==> src/rtl/jk_seq_pkg.sv <==
// Shared encodings for the JK sequencer: command opcodes and controller states.
package jk_seq_pkg;

    typedef enum logic [1:0] {
        OP_LOAD  = 2'd0,
        OP_UP    = 2'd1,
        OP_DOWN  = 2'd2,
        OP_CLEAR = 2'd3
    } op_e;

    typedef enum logic [1:0] {
        ST_IDLE = 2'd0,
        ST_EXEC = 2'd1,
        ST_DONE = 2'd2
    } state_e;

    function automatic logic is_count(input op_e op);
        return (op == OP_UP) || (op == OP_DOWN);
    endfunction

endpackage

==> src/rtl/jk_bank.sv <==
// WIDTH-bit bank of jk_flipflop cells sharing clock and reset.
module jk_bank #(
    parameter int WIDTH = 4
) (
    input  logic             clk,
    input  logic             rst,
    input  logic [WIDTH-1:0] j,
    input  logic [WIDTH-1:0] k,
    output logic [WIDTH-1:0] q,
    output logic [WIDTH-1:0] qbar
);

    for (genvar g = 0; g < WIDTH; g++) begin : g_ff
        jk_flipflop u_ff (
            .clk  (clk),
            .rst  (rst),
            .j    (j[g]),
            .k    (k[g]),
            .q    (q[g]),
            .qbar (qbar[g])
        );
    end

endmodule

==> src/rtl/jk_flipflop.sv <==
// Single JK flip-flop cell: 00 hold, 01 reset, 10 set, 11 toggle; async active-high reset.
module jk_flipflop (
    input  logic clk,
    input  logic rst,
    input  logic j,
    input  logic k,
    output logic q,
    output logic qbar
);

    // NOTE: sequential state uses non-blocking assignments so every flop samples pre-edge values.
    always_ff @(posedge clk or posedge rst) begin
        if (rst) begin
            q <= 1'b0;
        end else begin
            case ({j, k})
                2'b01:   q <= 1'b0;
                2'b10:   q <= 1'b1;
                2'b11:   q <= ~q;
                default: q <= q;
            endcase
        end
    end

    assign qbar = ~q;

endmodule

==> src/rtl/jk_seq_ctrl.sv <==
// Command sequencer driving a JK flip-flop bank (load / count up / count down / clear).
// Optional macro JK_SAT_EN: counts saturate at the rails and raise the sticky sat flag.
module jk_seq_ctrl
    import jk_seq_pkg::*;
#(
    parameter int WIDTH = 4,
    parameter int LEN_W = 8
) (
    input  logic             clk,
    input  logic             rst,
    input  logic             cmd_valid,
    output logic             cmd_ready,
    input  logic [1:0]       cmd_op,
    input  logic [WIDTH-1:0] cmd_data,
    input  logic [LEN_W-1:0] cmd_len,
    output logic [WIDTH-1:0] q,
    output logic [WIDTH-1:0] qbar,
    output logic             busy,
    output logic             done,
    output logic             sat
);

    state_e             r_state, w_next;
    op_e                r_op;
    op_e                w_cmd_op;
    logic [WIDTH-1:0]   r_data;
    logic [LEN_W-1:0]   r_cnt;
    logic [WIDTH-1:0]   w_j, w_k, w_q, w_qbar;
    logic               w_accept, w_last, w_blocked;

    // Bit i toggles when every lower bit of v is 1 (v = q counts up, v = ~q counts down).
    function automatic logic [WIDTH-1:0] carry_mask(input logic [WIDTH-1:0] v);
        logic [WIDTH-1:0] m;
        logic             acc;
        m   = '0;
        acc = 1'b1;
        for (int i = 0; i < WIDTH; i++) begin
            m[i] = acc;
            acc  = acc & v[i];
        end
        return m;
    endfunction

    assign w_cmd_op = op_e'(cmd_op);
    assign w_accept = cmd_valid && (r_state == ST_IDLE);
    assign w_last   = (r_op == OP_LOAD) || (r_op == OP_CLEAR) || (r_cnt == LEN_W'(1));

`ifdef JK_SAT_EN
    logic r_sat;

    assign w_blocked = ((r_op == OP_UP) && (&w_q)) || ((r_op == OP_DOWN) && ~(|w_q));

    always_ff @(posedge clk or posedge rst) begin
        if (rst) begin
            r_sat <= 1'b0;
        end else if (w_accept && !is_count(w_cmd_op)) begin
            r_sat <= 1'b0;
        end else if ((r_state == ST_EXEC) && w_blocked) begin
            r_sat <= 1'b1;
        end
    end

    assign sat = r_sat;
`else
    assign w_blocked = 1'b0;
    assign sat       = 1'b0;
`endif

    always_ff @(posedge clk or posedge rst) begin
        if (rst) r_state <= ST_IDLE;
        else     r_state <= w_next;
    end

    // NOTE: every always_comb output gets a default first, so no path can infer a latch.
    always_comb begin
        w_next = r_state;
        w_j    = '0;
        w_k    = '0;
        case (r_state)
            ST_IDLE: begin
                if (w_accept)
                    w_next = (is_count(w_cmd_op) && (cmd_len == '0)) ? ST_DONE : ST_EXEC;
            end
            ST_EXEC: begin
                case (r_op)
                    OP_LOAD: begin
                        w_j = r_data;
                        w_k = ~r_data;
                    end
                    OP_UP: begin
                        w_j = carry_mask(w_q);
                        w_k = w_j;
                    end
                    OP_DOWN: begin
                        w_j = carry_mask(w_qbar);
                        w_k = w_j;
                    end
                    default: w_k = '1;
                endcase
                if (w_blocked) begin
                    w_j = '0;
                    w_k = '0;
                end
                if (w_last) w_next = ST_DONE;
            end
            ST_DONE: w_next = ST_IDLE;
            default: w_next = ST_IDLE;
        endcase
    end

    // Command fields are captured at the handshake; the step counter runs only in EXEC.
    always_ff @(posedge clk or posedge rst) begin
        if (rst) begin
            r_op   <= OP_LOAD;
            r_data <= '0;
            r_cnt  <= '0;
        end else if (w_accept) begin
            r_op   <= w_cmd_op;
            r_data <= cmd_data;
            r_cnt  <= cmd_len;
        end else if ((r_state == ST_EXEC) && (r_cnt != '0)) begin
            r_cnt  <= r_cnt - LEN_W'(1);
        end
    end

    jk_bank #(
        .WIDTH (WIDTH)
    ) u_bank (
        .clk  (clk),
        .rst  (rst),
        .j    (w_j),
        .k    (w_k),
        .q    (w_q),
        .qbar (w_qbar)
    );

    assign q         = w_q;
    assign qbar      = w_qbar;
    assign cmd_ready = (r_state == ST_IDLE);
    assign busy      = (r_state == ST_EXEC) || (r_state == ST_DONE);
    assign done      = (r_state == ST_DONE);

endmodule

==> config.mk <==
export PLATFORM = asap7
export DESIGN_NAME = jk_seq_ctrl
export DESIGN_NICKNAME = d
export VERILOG_FILES = /design/src/rtl/jk_seq_pkg.sv /design/src/rtl/jk_bank.sv /design/src/rtl/jk_flipflop.sv /design/src/rtl/jk_seq_ctrl.sv
export SDC_FILE = /design/constraint.sdc
export NUM_CORES = 1
export LEC_CHECK = 0
export BUFFER_PORTS_ARGS = -buffer_cell BUFx2_ASAP7_75t_R
export CORE_MARGIN = 2.5
export CORE_UTILIZATION = 55
export CORNER = TC
export CTS_CLUSTER_DIAMETER = 40
export DETAILED_ROUTE_END_ITERATION = 7
export PLACE_DENSITY_LB_ADDON = 0.25
export SYNTH_ARGS = -nofsm -noshare
export SYNTH_HDL_FRONTEND = slang
export SYNTH_SLANG_ARGS = --single-unit
==> constraint.sdc <==
# times in ps, capacitances in fF
create_clock -name clk -period 280 [get_ports clk]
set_input_delay 14 -clock clk [delete_from_list [all_inputs] [get_ports clk]]
set_output_delay 14 -clock clk [all_outputs]
set_load 1 [all_outputs]
==> flow_summary.ini, run 1 <==
[detailed_routing]
m2Wirelength_um = 142
routed_wirelength_um = 450
firstDrtPassIters = 4
routed-via-count = 1596
drc_errors = 0
wl_m4_um = 61
drt_iter0_drc = 40
wire_per_inst_um = 1.793
routed_via_density = 6.359
antenna_left = 0
m3_length_um = 227

[cts]
cts.clk_slew.worst_paths_ps = 37
h-tree-depth = 1
numCtsBuffers = 3
post-cts-setup-buffers = 0
cts.sinks = 20
clk_latency_ps = 48
clk_path_buf_depth = 2
ctsResizeCount = 0
cts_tree = done
clk_root_buffer_cell = BUFx2

[critical_path]
r2r-start = r_cnt[4]
crit_path_cell_trace = INVx1 -> AND2x2 -> OR2x2 -> BUFx2
reg2regPathDepth = 5
critPathLaunchType = register
worst-setup-path-type = reg -> out
end_kind = primary output
cp_slowest_cell = DFFASRHQNx1
worstPathArrival_ps = 254
max_stage_delay_ps = 89
worstPathMaxFanout = 11
crit_required_ps = 266
timing.rr.end = r_cnt[2]
rrSetupSlack_ps = 29

[status]
outcome = finished, final reports clean

[synth]
async_reset_ff_share_pct = 100.0
yosys_warnings = 1
ys.flop_type = DFFASRHQNx1
ys_ff_latch = 20
ys_types = 29
netlist_area_um2 = 19.49
synth.avg_cell_area_um2 = 0.1326
seq_area_frac_synth_pct = 38.89
syn-instance-count = 147

[finish]
multi_input_area_um2 = 9.754
nets = 227
seqCellArea_um2 = 7.582
drive_above_1_share_pct = 41.15
nFillCells = 171
antenna_cells = 0
syn2layout_area_growth_pct = 26.56

[timing]
fin_skew_ps = 4.035
final-hold-violation-count = 0
setup_viol = 0
period_needed_ps = 268.0
tns_ps = 0
rsz0062_at_grt = false
relSlewSlack_pct = 46.05
clock.fmax_mhz = 3731
slew_viol_final = 0
worstMarginPinSlew_ps = 172.6
fin_crit_sh_pct = 95.73

[floorplanning]
die_y_um = 10.95
core_um2 = 33.37
start_util_pct = 58.41
ios = 29
rows = 21
die_w_um = 10.95
dieArea_um2 = 120.0

[place]
portBuffers = 27
dp_hpwl_um = 347.3
gp_congestion = 0.5048

[pwr]
p_total_mw = 0.5367
power.leakage_nw = 16.08
ir_drop_mv = 13.55
p_per_area_nw_per_um2 = 21760

[global_routing]
grt_pass1_wl_um = 736
grt_usage_pct = 4.534
grt_max_degree = 21
grt_pass1_vias = 1474
grt.overflow.total = 0

[run]
drv_cap = 0

[min_path]
min_path_type = in -> async
timing repair:
action,CTS,global route
setup endpoints to repair,0,0
hold buffers,20,1
hold endpoints to repair,15,1
worst max-delay path: cells and delay by family (launching register included):
family	cells	cell delay (ps)
DFF	1	89
and+or+nand+nor	2	73
buffers and inverters	2	43
power breakdown:
group	internal, mW	switching, mW
logic	0.162	0.148
registers	0.142	0.0442
clock network	0.0126	0.0276
total	0.317	0.220
worst max path at each step:
stage,cells after the start,end,slack (ps),from
after floorplan,5,r_cnt[4],40,r_cnt[1]
after global placement,5,r_cnt[2],39,r_cnt[4]
after detailed placement,5,r_cnt[2],33,r_cnt[4]
after CTS,4,busy,13,r_state[0]
after global routing,4,busy,5,r_state[0]
final,4,busy,12,r_state[0]
kinds of logic after synthesis:
group / count (synthesis) / share of synthesized area [%]
AOI/OAI and AO/OA: 36 / 21.32
buffers and inverters: 32 / 10.62
DFF: 20 / 38.89
xor gates and xnor gates: 4 / 3.366
and+or+nand+nor: 53 / 25.36
other: 2 / 0.4488
cell type report:
| class | instances | area share [%] |
|---|---|---|
| clock inverter | 1 | 0.2955 |
| multi-input combinational | 93 | 39.54 |
| timing repair buffer | 56 | 17.02 |
| tap | 42 | 4.965 |
| sequential | 20 | 30.73 |
| inverter | 15 | 2.837 |
| clock buffer | 3 | 0.8865 |
| tie | 21 | 3.723 |
synth_stat cells, drive strengths merged (2+ instances only):
library cell	number	share of area (%)
AND2	6	2.7
AND3	11	4.9
AND4	6	3.1
AND5	2	1.2
AO21	11	4.9
AO221	6	4.5
AOI211	4	3.6
BUF	17	7.0
DFFASRHQN	20	39
INV	15	3.6
NAND2	10	4.5
NOR2	3	1.3
OA21	9	4.7
OA211	2	1.2
OAI21	3	1.8
OR2	5	2.2
OR3	4	1.8
OR4	4	2.1
XNOR2	4	3.4
flip-flops by register name, indices dropped and copies added, names as in the netlist:
signal	cells
r_op	2
r_cnt	8
u_bank.g_ff.u_ff.q	4
r_state	2
r_data	4
metal layers:
layer	vias up	part of all wire, %	GRT usage [%]
M7	-	0	0
M6	0	0	0
M5	0	4.0	1.446
M4	22	14	1.849
M3	134	50	9.150
M2	834	32	9.546
M1	606	-	-
through the flow:
step	cell area, um2	instances	hold slack (ps)	utilization, %	worst slack [ps]
2_1_floorplan	20.32	166	24.67	-	40.41
3_3_place_gp	22.85	226	41.34	68.46	39.42
3_5_place_dp	22.85	226	41.55	68.46	32.99
4_1_cts	24.60	250	0.04260	73.70	13.35
5_1_grt	24.67	251	0.2824	73.92	5.232
6_report	24.67	251	2.441	73.92	11.95
cell usage in the layout, fill, tap and decap left out, types with 3 or more instances in the layout:
cell,instances
BUFx2,51
DFFASRHQNx1,20
TIEHIx1,20
INVx1,14
AND3x1,11
AO21x1,11
NAND2x1,10
OA21x2,9
BUFx3,8
AND2x2,6
AND4x1,6
AO221x1,6
OR2x2,5
OR3x1,4
OR4x1,4
AOI211x1,4
NOR2x1,3
OAI21x1,3
XNOR2x2,3
(Power assumes the default switching activity.)
==> inputs of run 2 (changes only) <==
--- a/config.mk
+++ b/config.mk
@@ -11,6 +11,7 @@
 export CORNER = TC
 export CTS_CLUSTER_DIAMETER = 40
 export DETAILED_ROUTE_END_ITERATION = 7
+export HOLD_SLACK_MARGIN = 8.0
 export PLACE_DENSITY_LB_ADDON = 0.25
 export SYNTH_ARGS = -nofsm -noshare
 export SYNTH_HDL_FRONTEND = slang
==> run 2 against run 1 <==
Effect of this change:
- via count rose by 3.7%
- routed wire length rose by 4.0%
- sequential share of layout area fell by 0.45 points
- clock skew barely moved
==> flow_summary.ini, run 2 (synthesis results as in run 1) <==
[detailed_routing]
routed_via_density = 6.465
firstDrtPassIters = 3
drt_iter0_drc = 41
drc_errors = 0
antenna_left = 0
wire_per_inst_um = 1.828
routed_wirelength_um = 468
routed-via-count = 1655

[timing]
fin_crit_sh_pct = 95.53
fin_skew_ps = 3.997
tns_ps = 0
clock.fmax_mhz = 3739
setup_viol = 0
worst_slack_ps = 12.53
rsz0062_at_grt = false
period_needed_ps = 267.5
slew_viol_final = 0
worstMarginPinSlew_ps = 169.7
final-hold-violation-count = 0
relSlewSlack_pct = 46.97

[floorplanning]
rows = 21
dieArea_um2 = 120.0
die_y_um = 10.95
core_um2 = 33.37
ios = 29
start_util_pct = 58.41
die_w_um = 10.95

[place]
dp_hpwl_um = 347.3
pre_cts_ws_ps = 32.99
dp_cells = 226
portBuffers = 27
gp_congestion = 0.5048

[cts]
h-tree-depth = 1
post-cts-setup-buffers = 0
numCtsBuffers = 3
ctsResizeCount = 0
clk_root_buffer_cell = BUFx2
clk_latency_ps = 48
cts.sinks = 20
cts_tree = done
cts.clk_slew.worst_paths_ps = 37
clk_path_buf_depth = 2

[critical_path]
max_stage_delay_ps = 88
crit_required_ps = 266
worstPathArrival_ps = 253
cp_slowest_cell = DFFASRHQNx1
end_kind = primary output
crit_path_cell_trace = INVx1 -> AND2x2 -> OR2x2 -> BUFx2
r2r-start = r_cnt[4]
worstPathMaxFanout = 11
crit_family = flip-flops
worst-setup-path-type = reg -> out
crit_buf_inv = 2
critPathLaunchType = register
cp-startpoint = r_state[0]

[min_path]
min_path_type = in -> reg
hp-start = cmd_len[0]

[finish]
largestRegisters = r_cnt x8, r_data x4, u_bank.g_ff.u_ff.q x4
instances_no_fill = 256
regMostFlops = r_cnt
final_cell_mix = BUFx2 (56), DFFASRHQNx1 (20), TIEHIx1 (20)
syn2layout_area_growth_pct = 28.43
layout_commonest_cell = BUFx2
drive_above_1_share_pct = 42.52
largest_reg_flops = 8
antenna_cells = 0
nets = 232

[pwr]
power.leakage_nw = 16.42
p_per_area_nw_per_um2 = 21570
ir_drop_mv = 13.81

[global_routing]
grt.overflow.total = 0
grt_usage_pct = 4.682
grt_pass1_vias = 1523
grt_max_degree = 21
grt_pass1_wl_um = 759

[status]
outcome = finished, final reports clean

[run]
drv_cap = 0
run 2: changes by cell type in the layout (fill, tap and decap cells not counted), sizes merged:
cell	previous run	this run
BUF	59	64
run 2: tightest hold or removal path: cells and delay by family:
kind	cells	cell delay [ps]
buffers and inverters	2	33
AO/OA/AOI/OAI	1	30
run 2: final timing paths:
| kind | end | slack [ps] | depth (start not counted) |
|---|---|---|---|
| max in group asynchronous | u_bank.g_ff[3].u_ff.q | 228 | 3 |
| hold / removal | r_cnt[0] | 10 | 3 |
| setup / recovery | busy | 13 | 4 |
| setup reg to reg | r_cnt[2] | 28 | 5 |
| hold reg to reg | r_data[1] | 69 | 2 |
| min in group asynchronous | u_bank.g_ff[2].u_ff.q | 20 | 3 |
run 2: layout make-up:
type	instances	area [um2]
clock buffer	3	0.2187
inverter	15	0.6998
multi-input combinational	93	9.754
sequential	20	7.582
timing repair buffer	61	4.564
tap	42	1.225
clock inverter	1	0.07290
tie	21	0.9185
fill	168	8.340
run 2: routing by layer:
layer  GRT usage (%)  vias up  routed length, um
M1                 -      616                  -
M2             9.343      886                146
M3             9.725      130                240
M4             1.982       23                 58
M5             1.648        0                 22
M6                 0        0                  0
M7                 0        -                  0
run 2: through the flow:
stage	hold slack, ps	power, mW	cell area, um2	util, %
2_1_floorplan	24.67	0.4440	20.32	-
3_3_place_gp	41.34	0.4887	22.85	68.46
3_5_place_dp	41.55	0.4939	22.85	68.46
4_1_cts	8.762	0.5389	25.03	75.01
5_1_grt	8.970	0.5599	25.03	75.01
6_report	9.661	0.5400	25.03	75.01
run 2: what timing repair did:
item / in CTS / in global routing
hold buffers: 26 / 0
endpoints found under the hold margin: 35 / 0
setup endpoints to repair: 0 / 0
run 2: power by group:
group          switching, mW  internal, mW
Sequential            0.0444         0.142
Clock                 0.0279        0.0126
Combinational          0.150         0.163
Total                  0.222         0.318
==> inputs of run 3 (changes only) <==
--- a/config.mk
+++ b/config.mk
@@ -7,7 +7,7 @@
 export LEC_CHECK = 0
 export BUFFER_PORTS_ARGS = -buffer_cell BUFx2_ASAP7_75t_R
 export CORE_MARGIN = 2.5
-export CORE_UTILIZATION = 55
+export CORE_UTILIZATION = 56
 export CORNER = TC
 export CTS_CLUSTER_DIAMETER = 40
 export DETAILED_ROUTE_END_ITERATION = 7
@@ -15,4 +15,6 @@
 export PLACE_DENSITY_LB_ADDON = 0.25
 export SYNTH_ARGS = -nofsm -noshare
 export SYNTH_HDL_FRONTEND = slang
+export SYNTH_HIERARCHICAL = 1
+export SYNTH_MINIMUM_KEEP_SIZE = 0
 export SYNTH_SLANG_ARGS = --single-unit
==> run 3 against run 2 <==
Effect of this change:
- sequential cell count unchanged
- combinational power up 1%
- synthesized area up 3.4%
- clock-buffer cell count up 1
- core utilization up 2.4 points
- worst hold slack worse by 0.80 ps
- sequential power up 2%
- via count down 2.2%
- largest power group unchanged
- cell area up 4.1%
==> flow_summary.ini, run 3 <==
[finish]
regMostFlops = r_cnt
antenna_cells = 0
layout_commonest_cell = BUFx2
fin_area_um2 = 26.07
largestRegisters = r_cnt x8, r_data x4, u_bank/g_ff.u_ff/q x4
nFillCells = 170
final_cell_mix = BUFx2 (56), DFFASRHQNx1 (20), TIEHIx1 (20)
nets = 243
largest_reg_flops = 8
drive_above_1_share_pct = 48.89
instances_no_fill = 267
syn2layout_area_growth_pct = 29.28

[synth]
yosys_warnings = 37
seq_area_frac_synth_pct = 37.60
ys_types = 34
async_reset_ff_share_pct = 100.0
synth.area.top_cells = DFFASRHQNx1 (38%), OA21x2 (6.6%), NOR2x1 (4.8%)
synth_compound_gate_area_share_pct = 22.20
netlist_area_um2 = 20.16
synth_comb_area_leader = simple AND/OR/NAND/NOR gates
syn-instance-count = 155
synthXorXnorAreaFrac_pct = 1.591
ys_ff_latch = 20
yosysTopAreaCell = DFFASRHQNx1
ys.flop_type = DFFASRHQNx1
synthAdderAreaFrac_pct = 0
post-synth-top-count-cell = DFFASRHQNx1
synth_simple_gate_area_share_pct = 28.71
synth_top_area_share_pct = 37.60
synthTopCellsByCount = DFFASRHQNx1 (20), INVx1 (19), OA21x2 (13), NOR2x1 (11)
synth.avg_cell_area_um2 = 0.1301

[timing]
setup_viol = 0
worstMarginPinSlew_ps = 137.7
fin_skew_ps = 4.762
rsz0062_at_grt = false
period_needed_ps = 259.6
relSlewSlack_pct = 56.95
slew_viol_final = 0
fin_crit_sh_pct = 92.73
final-hold-violation-count = 0
clock.fmax_mhz = 3851
tns_ps = 0
timing.hold.ws_ps = 8.856

[place]
dp_cells = 234
portBuffers = 27
gp_congestion = 0.4834
dp_hpwl_um = 331.9
dpl-instance-area_um2 = 23.52

[detailed_routing]
routed_wirelength_um = 449
m2Wirelength_um = 160
m3_length_um = 220
routed_via_density = 6.060
drt_iter0_drc = 53
routed-via-count = 1618
top_layer_used = M5
wl_m4_um = 45
wire_per_inst_um = 1.682
drc_errors = 0
firstDrtPassIters = 4
antenna_left = 0

[cts]
cts.sinks = 20
clk_root_buffer_cell = BUFx2
clk_path_buf_depth = 2
ctsResizeCount = 0
numCtsBuffers = 3
cts_tree = done
clk_latency_ps = 47
h-tree-depth = 1
cts.clk_slew.worst_paths_ps = 37

[critical_path]
timing.rr.end = r_state[1]
worstPathArrival_ps = 246
rrSetupSlack_ps = 23
reg2regPathDepth = 4
worst-setup-path-type = reg -> out
cp-startpoint = r_state[0]
critPathCapture = busy
critPathLaunchType = register
worstPathMaxFanout = 10
end_kind = primary output
r2r-start = r_cnt[3]
crit_required_ps = 266

[pwr]
p_per_area_nw_per_um2 = 21400
power.leakage_nw = 17.85
ir_drop_mv = 5.723
p_total_mw = 0.5579

[floorplanning]
ios = 29
die_y_um = 11
dieArea_um2 = 121.0
die_w_um = 11
start_util_pct = 59.87
rows = 21
core_um2 = 33.68

[global_routing]
grt.overflow.total = 0
grt_pass1_wl_um = 691
grt_max_degree = 20
grt_usage_pct = 4.274
grt_pass1_vias = 1517

[min_path]
min_path_type = in -> reg

[run]
drv_cap = 0

[status]
outcome = finished, final reports clean
==> run 3: layer usage <==
| layer | global-route usage [%] | up-vias |
|---|---|---|
| M7 | 0 | - |
| M5 | 1.543 | 0 |
| M3 | 8.807 | 103 |
| M4 | 1.544 | 20 |
| M2 | 8.832 | 858 |
| M6 | 0 | 0 |
| M1 | - | 637 |
==> run 3: how the worst min path moves through the flow <==
stage	startpoint	cells past startpoint	slack, ps	to
floorplan	rst	1	-4	u_bank/g_ff[0].u_ff/q
global placement	rst	2	20	u_bank/g_ff[2].u_ff/q
detailed placement	rst	2	20	u_bank/g_ff[2].u_ff/q
CTS	cmd_valid	4	9	r_state[1]
global route	cmd_valid	4	10	r_state[1]
finish	cmd_valid	4	9	r_state[1]
==> run 3: critical path: stages (launching register included) <==
cell and delay (ps):
DFFASRHQNx1 81, INVx1 31, AND2x2 41, OR2x2 27, BUFx2 18
==> run 3: area by class of cell <==
type / instances / area, um2 / share of cell area (%)
multi-input combinational: 100 / 10.59 / 40.60
tie: 21 / 0.9185 / 3.523
clock buffer: 4 / 0.3937 / 1.510
sequential: 20 / 7.582 / 29.08
tap: 42 / 1.225 / 4.698
inverter: 20 / 0.8894 / 3.412
timing repair buffer: 60 / 4.476 / 17.17
==> run 3: through the flow <==
stage / setup slack, ps / utilization [%]
after global routing: 12.53 / 77.40
final: 20.36 / 77.40
after detailed placement: 23.56 / 69.83
after global placement: 30.04 / 69.83
after CTS: 4.734 / 76.41
after floorplan: 43.73 / -
==> run 3: power breakdown <==
group	internal, mW	leakage (nW)	total, mW	switching, mW
sequential	0.142	3.54	0.191	0.0495
combinational	0.169	13.9	0.317	0.148
clock	0.0230	0.443	0.0496	0.0265
==> run 3: cell families after synthesis <==
group,after synthesis
other cells,6
compound gates,39
xor+xnor,2
buf+inv,29
simple gates,59
flops,20
==> run 3: repair_timing <==
item | in CTS | in global routing
endpoints found under the hold margin | 34 | 1
setup endpoints to repair | 0 | 1
setup buffers | 0 | 3
hold buffers | 25 | 1
